$ cat src/rtl/fetch_pkg.sv
// Shared types and constants for the instruction fetch unit.
package fetch_pkg;

  localparam int unsigned PcW = 32;

  // Instruction word field positions
  localparam int unsigned OpcodeMsb = 31;
  localparam int unsigned OpcodeLsb = 26;
  localparam int unsigned TargetMsb = 25;
  localparam int unsigned TargetLsb = 0;
  localparam int unsigned ImmMsb    = 15;
  localparam int unsigned ImmLsb    = 0;

  typedef enum logic {
    FETCH   = 1'b0,
    DELIVER = 1'b1
  } fetch_state_e;

endpackage

$ cat src/rtl/fetch_next_pc.sv
// Combinational next-PC selection: jump/jal, conditional branch, or sequential PC+4.
module fetch_next_pc
  import fetch_pkg::*;
#(
  parameter int unsigned IMM_W = 16
) (
  input  logic [PcW-1:0]   pc_i,
  input  logic             branch_i,
  input  logic             branch_ne_i,
  input  logic             jump_i,
  input  logic             jal_i,
  input  logic             alu_zero_i,
  input  logic [IMM_W-1:0] imm_i,
  input  logic [25:0]      target_i,
  output logic [PcW-1:0]   pc_plus4_o,
  output logic [PcW-1:0]   next_pc_o
);

  logic [PcW-1:0] pc_plus4;
  logic [PcW-1:0] imm_sext;
  logic           taken;

  always_comb begin
    pc_plus4 = pc_i + 32'd4;
    imm_sext = {{(PcW - IMM_W){imm_i[IMM_W-1]}}, imm_i};
    // Setting both branch flags takes the branch on either condition
    taken    = (branch_i & alu_zero_i) | (branch_ne_i & ~alu_zero_i);
    if (jump_i || jal_i) begin
      next_pc_o = {pc_plus4[PcW-1:PcW-4], target_i, 2'b00};
    end else if (taken) begin
      next_pc_o = pc_plus4 + {imm_sext[PcW-3:0], 2'b00};
    end else begin
      next_pc_o = pc_plus4;
    end
    pc_plus4_o = pc_plus4;
  end

endmodule

$ cat src/rtl/fetch_unit.sv
// Two-state instruction fetch unit: request from imem, then hand the word to decode.
// Optional performance counters are built when FETCH_PERF_CNT_EN is defined.
module fetch_unit
  import fetch_pkg::*;
#(
  parameter logic [31:0] RESET_PC = 32'h0000_0000,
  parameter int unsigned IMM_W    = 16
) (
  input  logic             clk,
  input  logic             rst_n,
  output logic             imem_req,
  output logic [31:0]      imem_addr,
  input  logic             imem_ack,
  input  logic [31:0]      imem_rdata,
  output logic [31:0]      instr,
  output logic             instr_valid,
  input  logic             instr_ready,
  input  logic             branch,
  input  logic             branch_ne,
  input  logic             jump,
  input  logic             jal,
  input  logic             alu_zero,
  input  logic [IMM_W-1:0] imm16,
  input  logic [25:0]      target26,
  output logic [31:0]      link_addr
`ifdef FETCH_PERF_CNT_EN
  ,
  output logic [31:0]      perf_fetched,
  output logic [31:0]      perf_stall
`endif
);

  fetch_state_e   state_q, state_d;
  logic [PcW-1:0] pc_q, pc_d;
  logic [31:0]    instr_q, instr_d;
  logic [PcW-1:0] link_q, link_d;
  logic [PcW-1:0] pc_plus4;
  logic [PcW-1:0] next_pc;

  fetch_next_pc #(
    .IMM_W(IMM_W)
  ) u_next_pc (
    .pc_i        (pc_q),
    .branch_i    (branch),
    .branch_ne_i (branch_ne),
    .jump_i      (jump),
    .jal_i       (jal),
    .alu_zero_i  (alu_zero),
    .imm_i       (imm16),
    .target_i    (target26),
    .pc_plus4_o  (pc_plus4),
    .next_pc_o   (next_pc)
  );

  always_comb begin
    state_d     = state_q;
    pc_d        = pc_q;
    instr_d     = instr_q;
    link_d      = link_q;
    imem_req    = 1'b0;
    instr_valid = 1'b0;
    unique case (state_q)
      FETCH: begin
        imem_req = 1'b1;
        if (imem_ack) begin
          instr_d = imem_rdata;
          link_d  = pc_plus4;
          state_d = DELIVER;
        end
      end
      DELIVER: begin
        // Control inputs only matter here, on the handshake
        instr_valid = 1'b1;
        if (instr_ready) begin
          pc_d    = next_pc;
          state_d = FETCH;
        end
      end
    endcase
  end

  always_ff @(posedge clk) begin
    if (!rst_n) begin
      state_q <= FETCH;
      pc_q    <= RESET_PC;
      instr_q <= '0;
      link_q  <= '0;
    end else begin
      state_q <= state_d;
      pc_q    <= pc_d;
      instr_q <= instr_d;
      link_q  <= link_d;
    end
  end

  assign imem_addr = pc_q;
  assign instr     = instr_q;
  assign link_addr = link_q;

`ifdef FETCH_PERF_CNT_EN
  logic [31:0] perf_fetched_q;
  logic [31:0] perf_stall_q;

  always_ff @(posedge clk) begin
    if (!rst_n) begin
      perf_fetched_q <= '0;
      perf_stall_q   <= '0;
    end else begin
      if (instr_valid && instr_ready) perf_fetched_q <= perf_fetched_q + 32'd1;
      if (imem_req && !imem_ack)      perf_stall_q   <= perf_stall_q + 32'd1;
    end
  end

  assign perf_fetched = perf_fetched_q;
  assign perf_stall   = perf_stall_q;
`endif

endmodule

$ cat config.mk
export PLATFORM = asap7
export DESIGN_NAME = fetch_unit
export DESIGN_NICKNAME = d
export VERILOG_FILES = /design/src/rtl/fetch_pkg.sv /design/src/rtl/fetch_next_pc.sv /design/src/rtl/fetch_unit.sv
export SDC_FILE = /design/constraint.sdc
export NUM_CORES = 1
export LEC_CHECK = 0
export CORE_ASPECT_RATIO = 0.9
export CORE_MARGIN = 1.2
export CORE_UTILIZATION = 55
export CORNER = WC
export CTS_CLUSTER_SIZE = 24
export DETAILED_ROUTE_END_ITERATION = 12
export DONT_BUFFER_PORTS = 1
export PLACE_DENSITY = 0.73
export SLEW_MARGIN = 40
export SYNTH_ARGS = -nofsm -noshare
export SYNTH_HDL_FRONTEND = slang
export SYNTH_SLANG_ARGS = --single-unit
$ cat constraint.sdc
# times in ps, capacitances in fF
create_clock -name clk -period 1890 [get_ports clk]
set_input_delay 472.5 -clock clk [delete_from_list [all_inputs] [get_ports clk]]
set_output_delay 472.5 -clock clk [all_outputs]
set_load 0.5 [all_outputs]
==> results.cfg, run 1 <==
[global_routing]
m4_usage_pct = 4.330
gr-total-overflow = 0
grt_pass1_wl_um = 3883
grtUsagem2_pct = 25.44
grt_use_total_pct = 10.67
grt_use_m3_pct = 19.50
grt_max_degree = 89
busiest_layer = M2
grt_pass1_vias = 7229

[drt]
first_pass_iters = 4
via_count = 8383
drcViolationCount = 0
dr.first_iter.drc_count = 194
drt_wl_total_um = 2591
viasPerCell = 8.400
postRouteAntennaNets = 0
avgRoutedWirePerCell_um = 2.596

[yosys]
yosysTopAreaCellShare_pct = 23.87
synth_area_per_cell_um2 = 0.1146
synth.area.top_cells = DFFHQNx1 24%, OA211x2 8.6%, BUFx2 8.2%
yosysSeqAreaShare_pct = 23.87
ys_seq_elements = 93
ys_types = 43
synth-main-ff-cell = DFFHQNx1
synthArstFlopShare_pct = 0
synthCells = 991
yosys-top-cells-count = 128 x BUFx2, 115 x INVx1, 93 x DFFHQNx1, 90 x NAND2x1, 84 x OA211x2
yosysTopAreaCell = DFFHQNx1
yosysWarnings = 1
synth.most_common_cell = BUFx2
syn-cell-area_um2 = 113.6

[final_layout]
fill_cells = 1104
diodes = 0
area_delta_synth_final_pct = -1.322
final_util_pct = 56.24
drive_above_1_share_pct = 33.33
nets = 980

[placed_design]
post-dp-hpwl_um = 1917
io_buffers = 0
gp_congestion = 0.5671

[setup_path]
cp_max_fo = 5
cp_cell_sequence = NAND2x1 > FAx1 > FAx1 > OR3x1 > AND3x1 > OR4x1 > AND3x1 > OA211x2 > OA222x2 > OA211x2 > OR3x1 > AND4x1 > AO221x1
critical_path_class = primary input to flop
setup.worst_path.start_class = primary input
critPathRequiredTime_ps = 1987
slowest_delay_ps = 77
crit_path_end_kind = flop
crit_slowest_cell = FAx1
crit_family = simple AND/OR/NAND/NOR gates
cp_data_arrival_time_ps = 1135
cp_num_buf_inv = 0

[clocking]
cts.reportedPaths.clkPinSlew_ps = 50
cts_resized = 0
cts_buffers = 9
insertion_delay_ps = 104
clockRootBuffer = BUFx4
tritoncts = done
cts_max_level = 3
cts.sinks = 93
holdBufCountCts = 0
postCtsSetupBuffers = 0
cts_buffer_depth = 2

[power_and_ir_drop]
leakage_nw = 1319
power.density_nw_per_um2 = 1071
ir_drop_v = 0.0004725

[sta]
slew_headroom_pct = 42.50
fmax_ghz = 0.9634
tns_ps = 0
rsz0062_at_grt = no
hold_viol_final = 0
skew_ps = 9.339
timing.final.crit_share_pct = 54.92
worstMarginPinSlew_ps = 184.0
fin_crit_ps = 1038
setup-violations-final = 0
finalMaxSlewViolations = 0

[die]
fp.dieH_um = 16.03
rows = 49
ios = 181
die_w_um = 17.55
initial_core_util_pct = 56.99
coreArea_um2 = 199.3
die_area_um2 = 281.3

[flow_run]
maxCapViolations = 0

[outcome]
outcome = completed

[worst_hold_path]
hold_class = flop to flop
area by class of cell:
class                      instances  area [µm²]  area share (%)
clock inverter                     6       1.764           1.574
timing repair buffer              23       2.420           2.159
inverter                         115       5.030           4.488
multi-input combinational        649       71.37           63.67
tie                                4      0.1750          0.1561
tap                               98       2.858           2.549
clock buffer                      10       1.356           1.210
sequential                        93       27.12           24.19
logic make-up (layout without fill, tap and decap cells):
kind of cell	count (synthesis)	after routing	synth area share [%]
AND/OR/NAND/NOR	313	313	25.73
AO/OA/AOI/OAI	267	267	27.40
buffers and inverters	248	154	13.26
flip-flops	93	93	23.87
XOR/XNOR	61	61	8.638
adder cells (fa/ha/maj)	8	8	1.052
other	1	4	0.03851
worst register-to-register path, stage delays in order, from the launching register on:
cell      delay (ps)
DFFHQNx1         121
OR4x1             69
BUFx2             69
OR3x2            110
OR3x1             82
OR4x1             85
OA21x2            56
OR5x1             83
OR3x1             46
OA211x2           57
OR3x1             53
AND4x1            31
AO221x1           45
registers in the layout (all words and copies together) (netlist names):
name       flops
link_addr     30
state_q        1
instr         32
imem_addr     30
power breakdown:
part           switching [W]  total (W)  internal (W)  leakage (nW)
Clock              0.0000200  0.0000334     0.0000134          39.8
Combinational      0.0000153  0.0000338     0.0000175          1020
Sequential        0.00000282  0.0000528     0.0000497           254
final timing paths:
| check | from | slack (ps) | to | cells past startpoint |
|---|---|---|---|---|
| worst max-delay path | imm16[0] | 852 | imem_addr[29]$_SDFFE_PN0P_ | 13 |
| worst min-delay path | imem_addr[20]$_SDFFE_PN0P_ | 99 | imem_addr[20]$_SDFFE_PN0P_ | 1 |
| worst max register to register | imem_addr[6]$_SDFFE_PN0P_ | 979 | imem_addr[29]$_SDFFE_PN0P_ | 12 |
| worst min register to register | imem_addr[20]$_SDFFE_PN0P_ | 99 | imem_addr[20]$_SDFFE_PN0P_ | 1 |
placed cells by master (no fill, tap or decap), types with 6 or more instances in the layout:
| cell type | Yosys | routed |
|---|---|---|
| AND2x2 | 39 | 39 |
| BUFx3 | 0 | 11 |
| OR3x1 | 46 | 46 |
| NOR3x1 | 8 | 8 |
| OAI21x1 | 20 | 20 |
| AO221x1 | 7 | 7 |
| NOR2x1 | 19 | 19 |
| OA21x2 | 41 | 41 |
| AND3x1 | 37 | 37 |
| OR2x2 | 14 | 14 |
| AOI21x1 | 10 | 10 |
| XNOR2x2 | 55 | 55 |
| MAJx2 | 6 | 6 |
| OR4x1 | 26 | 26 |
| BUFx2 | 128 | 6 |
| AND4x1 | 19 | 19 |
| NAND2x1 | 90 | 90 |
| AO32x1 | 9 | 9 |
| DFFHQNx1 | 93 | 93 |
| BUFx4 | 0 | 11 |
| INVx1 | 115 | 115 |
| OA31x2 | 9 | 9 |
| OA211x2 | 84 | 84 |
| AO21x1 | 62 | 62 |
| OR5x1 | 8 | 8 |
per-stage QoR:
step                      area, µm²  hold WS, ps  setup WS [ps]    power, W  std cells
after detailed placement      108.4        98.81          746.8  0.00008813        980
final                         112.1        99.32          852.0   0.0001200        998
after CTS                     111.6        99.37          857.1   0.0001203        996
after floorplan               113.7        93.32          786.8  0.00008868        994
after global placement        107.2        99.54          752.2  0.00008767        967
after global routing          112.1        104.9          838.9   0.0001237        998
layer usage:
layer,part of all wire [%],wire (µm)
M7,0,0
M5,3.6,94
M4,15,396
M3,44,1134
M6,0.077,2
M2,37,962
Note: power is estimated with default switching activity, not from simulation.
==> run 2, diff against run 1 <==
--- a/config.mk
+++ b/config.mk
@@ -5,6 +5,7 @@
 export SDC_FILE = /design/constraint.sdc
 export NUM_CORES = 1
 export LEC_CHECK = 0
+export ABC_AREA = 1
 export CORE_ASPECT_RATIO = 0.9
 export CORE_MARGIN = 1.2
 export CORE_UTILIZATION = 55
==> constraint.sdc (replaced) <==
# times in ps, capacitances in fF
create_clock -name clk -period 990 [get_ports clk]
set_input_delay 247.5 -clock clk [delete_from_list [all_inputs] [get_ports clk]]
set_output_delay 247.5 -clock clk [all_outputs]
set_load 0.5 [all_outputs]
==> results.cfg, run 2 <==
[outcome]
outcome = completed

[global_routing]
gr-total-overflow = 0
grt_max_degree = 69
grt_pass1_wl_um = 4546
grt_use_total_pct = 11.63
grt_pass1_vias = 8369

[clocking]
postCtsSetupBuffers = 0
cts_max_level = 3
tritoncts = done
insertion_delay_ps = 101
cts_buffer_depth = 2
cts_buffers = 9
holdBufCountCts = 0
cts_resized = 0
cts.sinks = 93
clockRootBuffer = BUFx4
cts.reportedPaths.clkPinSlew_ps = 43

[yosys]
yosys-top-cells-count = 216 x INVx1, 142 x OA21x2, 118 x NAND2x1, 100 x NOR2x1, 99 x OAI21x1
synth.most_common_cell = INVx1
synthArstFlopShare_pct = 0
synth.area.top_cells = DFFHQNx1 22%, OA21x2 12%, OAI21x1 9.3%
yosysWarnings = 1
synth_area_per_cell_um2 = 0.1095
yosysTopAreaCell = DFFHQNx1
syn-cell-area_um2 = 124.6
synthCells = 1138
yosysSeqAreaShare_pct = 21.76
synth-main-ff-cell = DFFHQNx1
ys_seq_elements = 93
ys_types = 37
yosysTopAreaCellShare_pct = 21.76

[setup_path]
cp_max_fo = 7
setup.worst_path.start_class = flop
critical_path_class = flop to flop
crit_family = simple AND/OR/NAND/NOR gates
cp_data_arrival_time_ps = 874
critPathRequiredTime_ps = 1065
cp_num_buf_inv = 0
slowest_delay_ps = 136
crit_path_end_kind = flop
cp_cell_sequence = NOR2x2 > NAND2x2 > NOR3x1 > NAND2x2 > NAND2x1 > XOR2x2 > NOR2x1 > NAND2x2 > NOR2x1 > NAND2x1 > NAND2x1 > XOR2x2 > OAI21x1 > AOI21x1
crit_slowest_cell = DFFHQNx1

[final_layout]
area_delta_synth_final_pct = 2.551
layout_common_cells = 213 x INVx1, 142 x OA21x2, 118 x NAND2x1
diodes = 0
layout_commonest_cell = INVx1
largest_register_ffs = 32
postLayoutCellArea_um2 = 127.8
final_util_pct = 57.52
drive_above_1_share_pct = 24.37
layout.cells.non_filler = 1220
nets = 1196

[die]
fp.dieH_um = 16.68
ios = 181
initial_core_util_pct = 56.09
coreArea_um2 = 222.1
die_w_um = 18.27
rows = 52
die_area_um2 = 304.6

[drt]
drt_wl_total_um = 2994
via_count = 9353
postRouteAntennaNets = 0
viasPerCell = 7.666
first_pass_iters = 4
avgRoutedWirePerCell_um = 2.454
dr.first_iter.drc_count = 124
drcViolationCount = 0

[sta]
skew_ps = 9.410
fmax_ghz = 1.251
rsz0062_at_grt = no
hold_viol_final = 0
worstMarginPinSlew_ps = 183.8
tns_ps = 0
slew_headroom_pct = 42.57
finalMaxSlewViolations = 0
setup-violations-final = 0
timing.final.crit_share_pct = 80.75
fin_crit_ps = 799.4

[placed_design]
place_inst = 1199
gp_congestion = 0.6055
place_area_um2 = 124.4
post-dp-hpwl_um = 2415
io_buffers = 0

[power_and_ir_drop]
clkPwrFrac_pct = 25.6
p_seq_share_pct = 42.4
p_switching_w = 0.00007909
power_frac_comb_pct = 32.0
ir_drop_v = 0.001146
power.density_nw_per_um2 = 1837
intPower_w = 0.0001542
switching_share_pct = 33.70
leakage_nw = 1463

[flow_run]
maxCapViolations = 0

[worst_hold_path]
hold_class = flop to flop
## run 2: changes by cell type after synthesis, sizes merged, moves of 52 or more
cell / delta
AOI21: +87
BUF: -79
INV: +107
NOR2: +95
OA21: +101
OA211: -79
OAI21: +79
XNOR2: -52
## run 2: through the flow
stage          hold slack [ps]  total power (W)  setup WS (ps)
6_report                 99.85        0.0002347          190.6
5_1_grt                  105.3        0.0002414          158.7
4_1_cts                  100.5        0.0002335          192.4
3_5_place_dp             99.69        0.0001766          202.8
3_3_place_gp             97.84        0.0001760          211.0
2_1_floorplan            95.15        0.0001711          254.2
## run 2: kinds of logic after synthesis
| group | Yosys count | synth area share (%) |
|---|---|---|
| AND/OR/NAND/NOR | 318 | 26.19 |
| flip-flops | 93 | 21.76 |
| buffers and inverters | 276 | 11.29 |
| XOR/XNOR | 35 | 4.540 |
| AO/OA/AOI/OAI | 409 | 35.43 |
| other | 1 | 0.03510 |
| adder cells (fa/ha/maj) | 6 | 0.7489 |
## run 2: cell type report
| class | count | area (µm²) |
|---|---|---|
| Multi-Input combinational cell | 768 | 83.37 |
| Sequential cell | 93 | 27.12 |
| Clock buffer | 14 | 1.823 |
| Fill cell | 1214 | 94.36 |
| Tie cell | 4 | 0.1750 |
| Tap cell | 104 | 3.033 |
| Timing Repair Buffer | 13 | 1.910 |
| Clock inverter | 2 | 0.4374 |
| Inverter | 222 | 9.914 |
## run 2: tightest hold or removal path: stages, from the launching register on
cell and delay (ps):
DFFHQNx1 82, AO21x1 32, AOI21x1 12
## run 2: power by group through the flow
stage	combinational (W)	sequential, W	clock [W]
3_5_place_dp	0.0000735	0.000103	0
6_report	0.0000751	0.0000994	0.0000602
4_1_cts	0.0000738	0.0000994	0.0000603
2_1_floorplan	0.0000693	0.000102	0
3_3_place_gp	0.0000730	0.000103	0
5_1_grt	0.0000789	0.0000998	0.0000627
## run 2: path summary, 6_finish.rpt
| path | from | end | slack [ps] | cells past startpoint |
|---|---|---|---|---|
| max | imem_addr[2]$_SDFFE_PN0P_ | imem_addr[23]$_SDFFE_PN0P_ | 191 | 14 |
| max reg2reg | imem_addr[2]$_SDFFE_PN0P_ | imem_addr[23]$_SDFFE_PN0P_ | 191 | 14 |
| min reg2reg | link_addr[3]$_SDFFE_PN0P_ | link_addr[3]$_SDFFE_PN0P_ | 100 | 2 |
| min | link_addr[3]$_SDFFE_PN0P_ | link_addr[3]$_SDFFE_PN0P_ | 100 | 2 |
## run 2: layer usage
layer,global-route usage (%),vias to the layer above,routed length (µm)
M6,0,0,0
M1,-,3552,-
M4,4.473,131,366
M3,23.40,611,1434
M7,0,-,0
M5,3.144,0,136
M2,25.48,5059,1056
==> run 3, diff against run 2 <==
==> constraint.sdc (replaced) <==
# times in ps, capacitances in fF
create_clock -name clk -period 740 [get_ports clk]
set_input_delay 185 -clock clk [delete_from_list [all_inputs] [get_ports clk]]
set_output_delay 185 -clock clk [all_outputs]
set_load 0.5 [all_outputs]
==> results.cfg, run 3 (synthesis gave the netlist of run 2 again) <==
[worst_hold_path]
hold_class = primary input to flop
min-delay-start = target26[19]

[sta]
worstMarginPinSlew_ps = 187.2
finalMaxSlewViolations = 0
fmax_ghz = 1.401
timing.final.crit_share_pct = 96.47
fin_ws_ps = 26.11
setup-violations-final = 0
rsz0062_at_grt = yes
skew_ps = 9.326
hold_viol_final = 0
fin_crit_ps = 713.9
slew_headroom_pct = 41.51

[placed_design]
post-dp-hpwl_um = 2475
place_inst = 1210
io_buffers = 0
gp_congestion = 0.6242
dp_slack_ps = -3.713

[drt]
drcViolationCount = 0
drt_wl_total_um = 3054
dr.first_iter.drc_count = 126
avgRoutedWirePerCell_um = 2.459
viasPerCell = 7.544
via_count = 9370
first_pass_iters = 4
postRouteAntennaNets = 0

[final_layout]
largest_register_ffs = 32
layout_common_cells = 213 x INVx1, 142 x OA21x2, 116 x NAND2x1
diodes = 0
layout.cells.non_filler = 1242
multi_input_area_um2 = 83.62
area_delta_synth_final_pct = 3.276
fill_cells = 1252
nets = 1218
seq_area_um2 = 27.12
layout_commonest_cell = INVx1
drive_above_1_share_pct = 26.10
final_util_pct = 57.93

[setup_path]
slowest_delay_ps = 107
cpMostUsedCell = NOR2x1
worstSetupStartpoint = imem_addr[5]$_SDFFE_PN0P_
crit_path_end_kind = flop
cp_data_arrival_time_ps = 789
crit_slowest_cell = DFFHQNx1
critPathRequiredTime_ps = 815
setup.worst_path.start_class = flop
reg2reg_from = imem_addr[5]$_SDFFE_PN0P_
cp_cell_sequence = NOR2x1 > NAND2x2 > NOR2x2 > BUFx3 > NOR2x1 > OAI21x1 > NAND2x1 > INVx1 > NAND2x1 > NOR2x1 > AOI21x1 > NOR2x1 > NOR2x1 > XOR2x1 > OAI21x1 > AOI21x1
critical_path_class = flop to flop
cp_max_fo = 6

[global_routing]
grt_pass1_wl_um = 4643
gr-total-overflow = 0
grt_use_total_pct = 11.86
grt_use_m3_pct = 23.57
busiest_layer = M2
grt_max_degree = 69
grtUsagem2_pct = 26.66
m4_usage_pct = 4.133
grt_pass1_vias = 8503

[power_and_ir_drop]
ir_drop_v = 0.001269
power.total_w = 0.0003026
leakage_nw = 1469
power.density_nw_per_um2 = 2352

[die]
die_w_um = 18.27
initial_core_util_pct = 56.09
fp.dieH_um = 16.68
ios = 181
rows = 52
die_area_um2 = 304.6
coreArea_um2 = 222.1

[clocking]
cts_max_level = 3
insertion_delay_ps = 100
cts.sinks = 93
cts_buffer_depth = 2
clockRootBuffer = BUFx4
tritoncts = done
cts_buffers = 9
cts.reportedPaths.clkPinSlew_ps = 49

[outcome]
outcome = completed

[flow_run]
maxCapViolations = 0
## run 3: path summary, 6_finish.rpt
check	to	slack, ps	cells past startpoint
worst min-delay path	imem_addr[21]$_SDFFE_PN0P_	87	2
worst max-delay path	imem_addr[22]$_SDFFE_PN0P_	26	16
worst min register to register	link_addr[13]$_SDFFE_PN0P_	101	2
worst max register to register	imem_addr[22]$_SDFFE_PN0P_	26	16
## run 3: stage by stage
| step | area, µm² | hold slack (ps) | TNS (ps) |
|---|---|---|---|
| floorplan | 124.7 | 95.15 | 0 |
| global placement | 125.1 | 98.25 | 0 |
| detailed placement | 125.1 | 98.47 | -5.166 |
| CTS | 127.7 | 85.79 | 0 |
| global route | 128.7 | 81.57 | -5.358 |
| finish | 128.7 | 86.68 | 0 |
## run 3: final cells by class
type	instances	area share [%]
Sequential cell	93	21.07
Multi-Input combinational cell	768	64.98
Inverter	222	7.671
Tap cell	104	2.357
Timing Repair Buffer	35	2.141
Clock inverter	5	0.7138
Tie cell	4	0.1360
Clock buffer	11	0.9291
## run 3: metal layers
layer	vias up	part of all wire, %	routed length, µm
M6	0	0	0
M3	641	47	1442
M2	5009	36	1085
M1	3595	-	-
M5	0	4.6	140
M7	-	0	0
M4	125	13	385
## run 3: power breakdown
part	internal, W	switching, W
clock network	0.0000263	0.0000439
registers	0.000127	0.00000481
logic	0.0000406	0.0000585
## run 3: timing repair
item                                    4_1_cts  5_1_grt
hold buffers                                  0        0
pin swaps                                     1        5
resized for setup                             1        3
setup buffers                                 4       12
endpoints found under the setup margin        8       14
cloned                                        0        0
## run 3: critical path: cells and delay by family, from the launching register on
family | cells | cell delay (ps)
compound gates | 4 | 111
xor+xnor | 1 | 41
buf+inv | 2 | 83
flops | 1 | 107
simple gates | 9 | 343
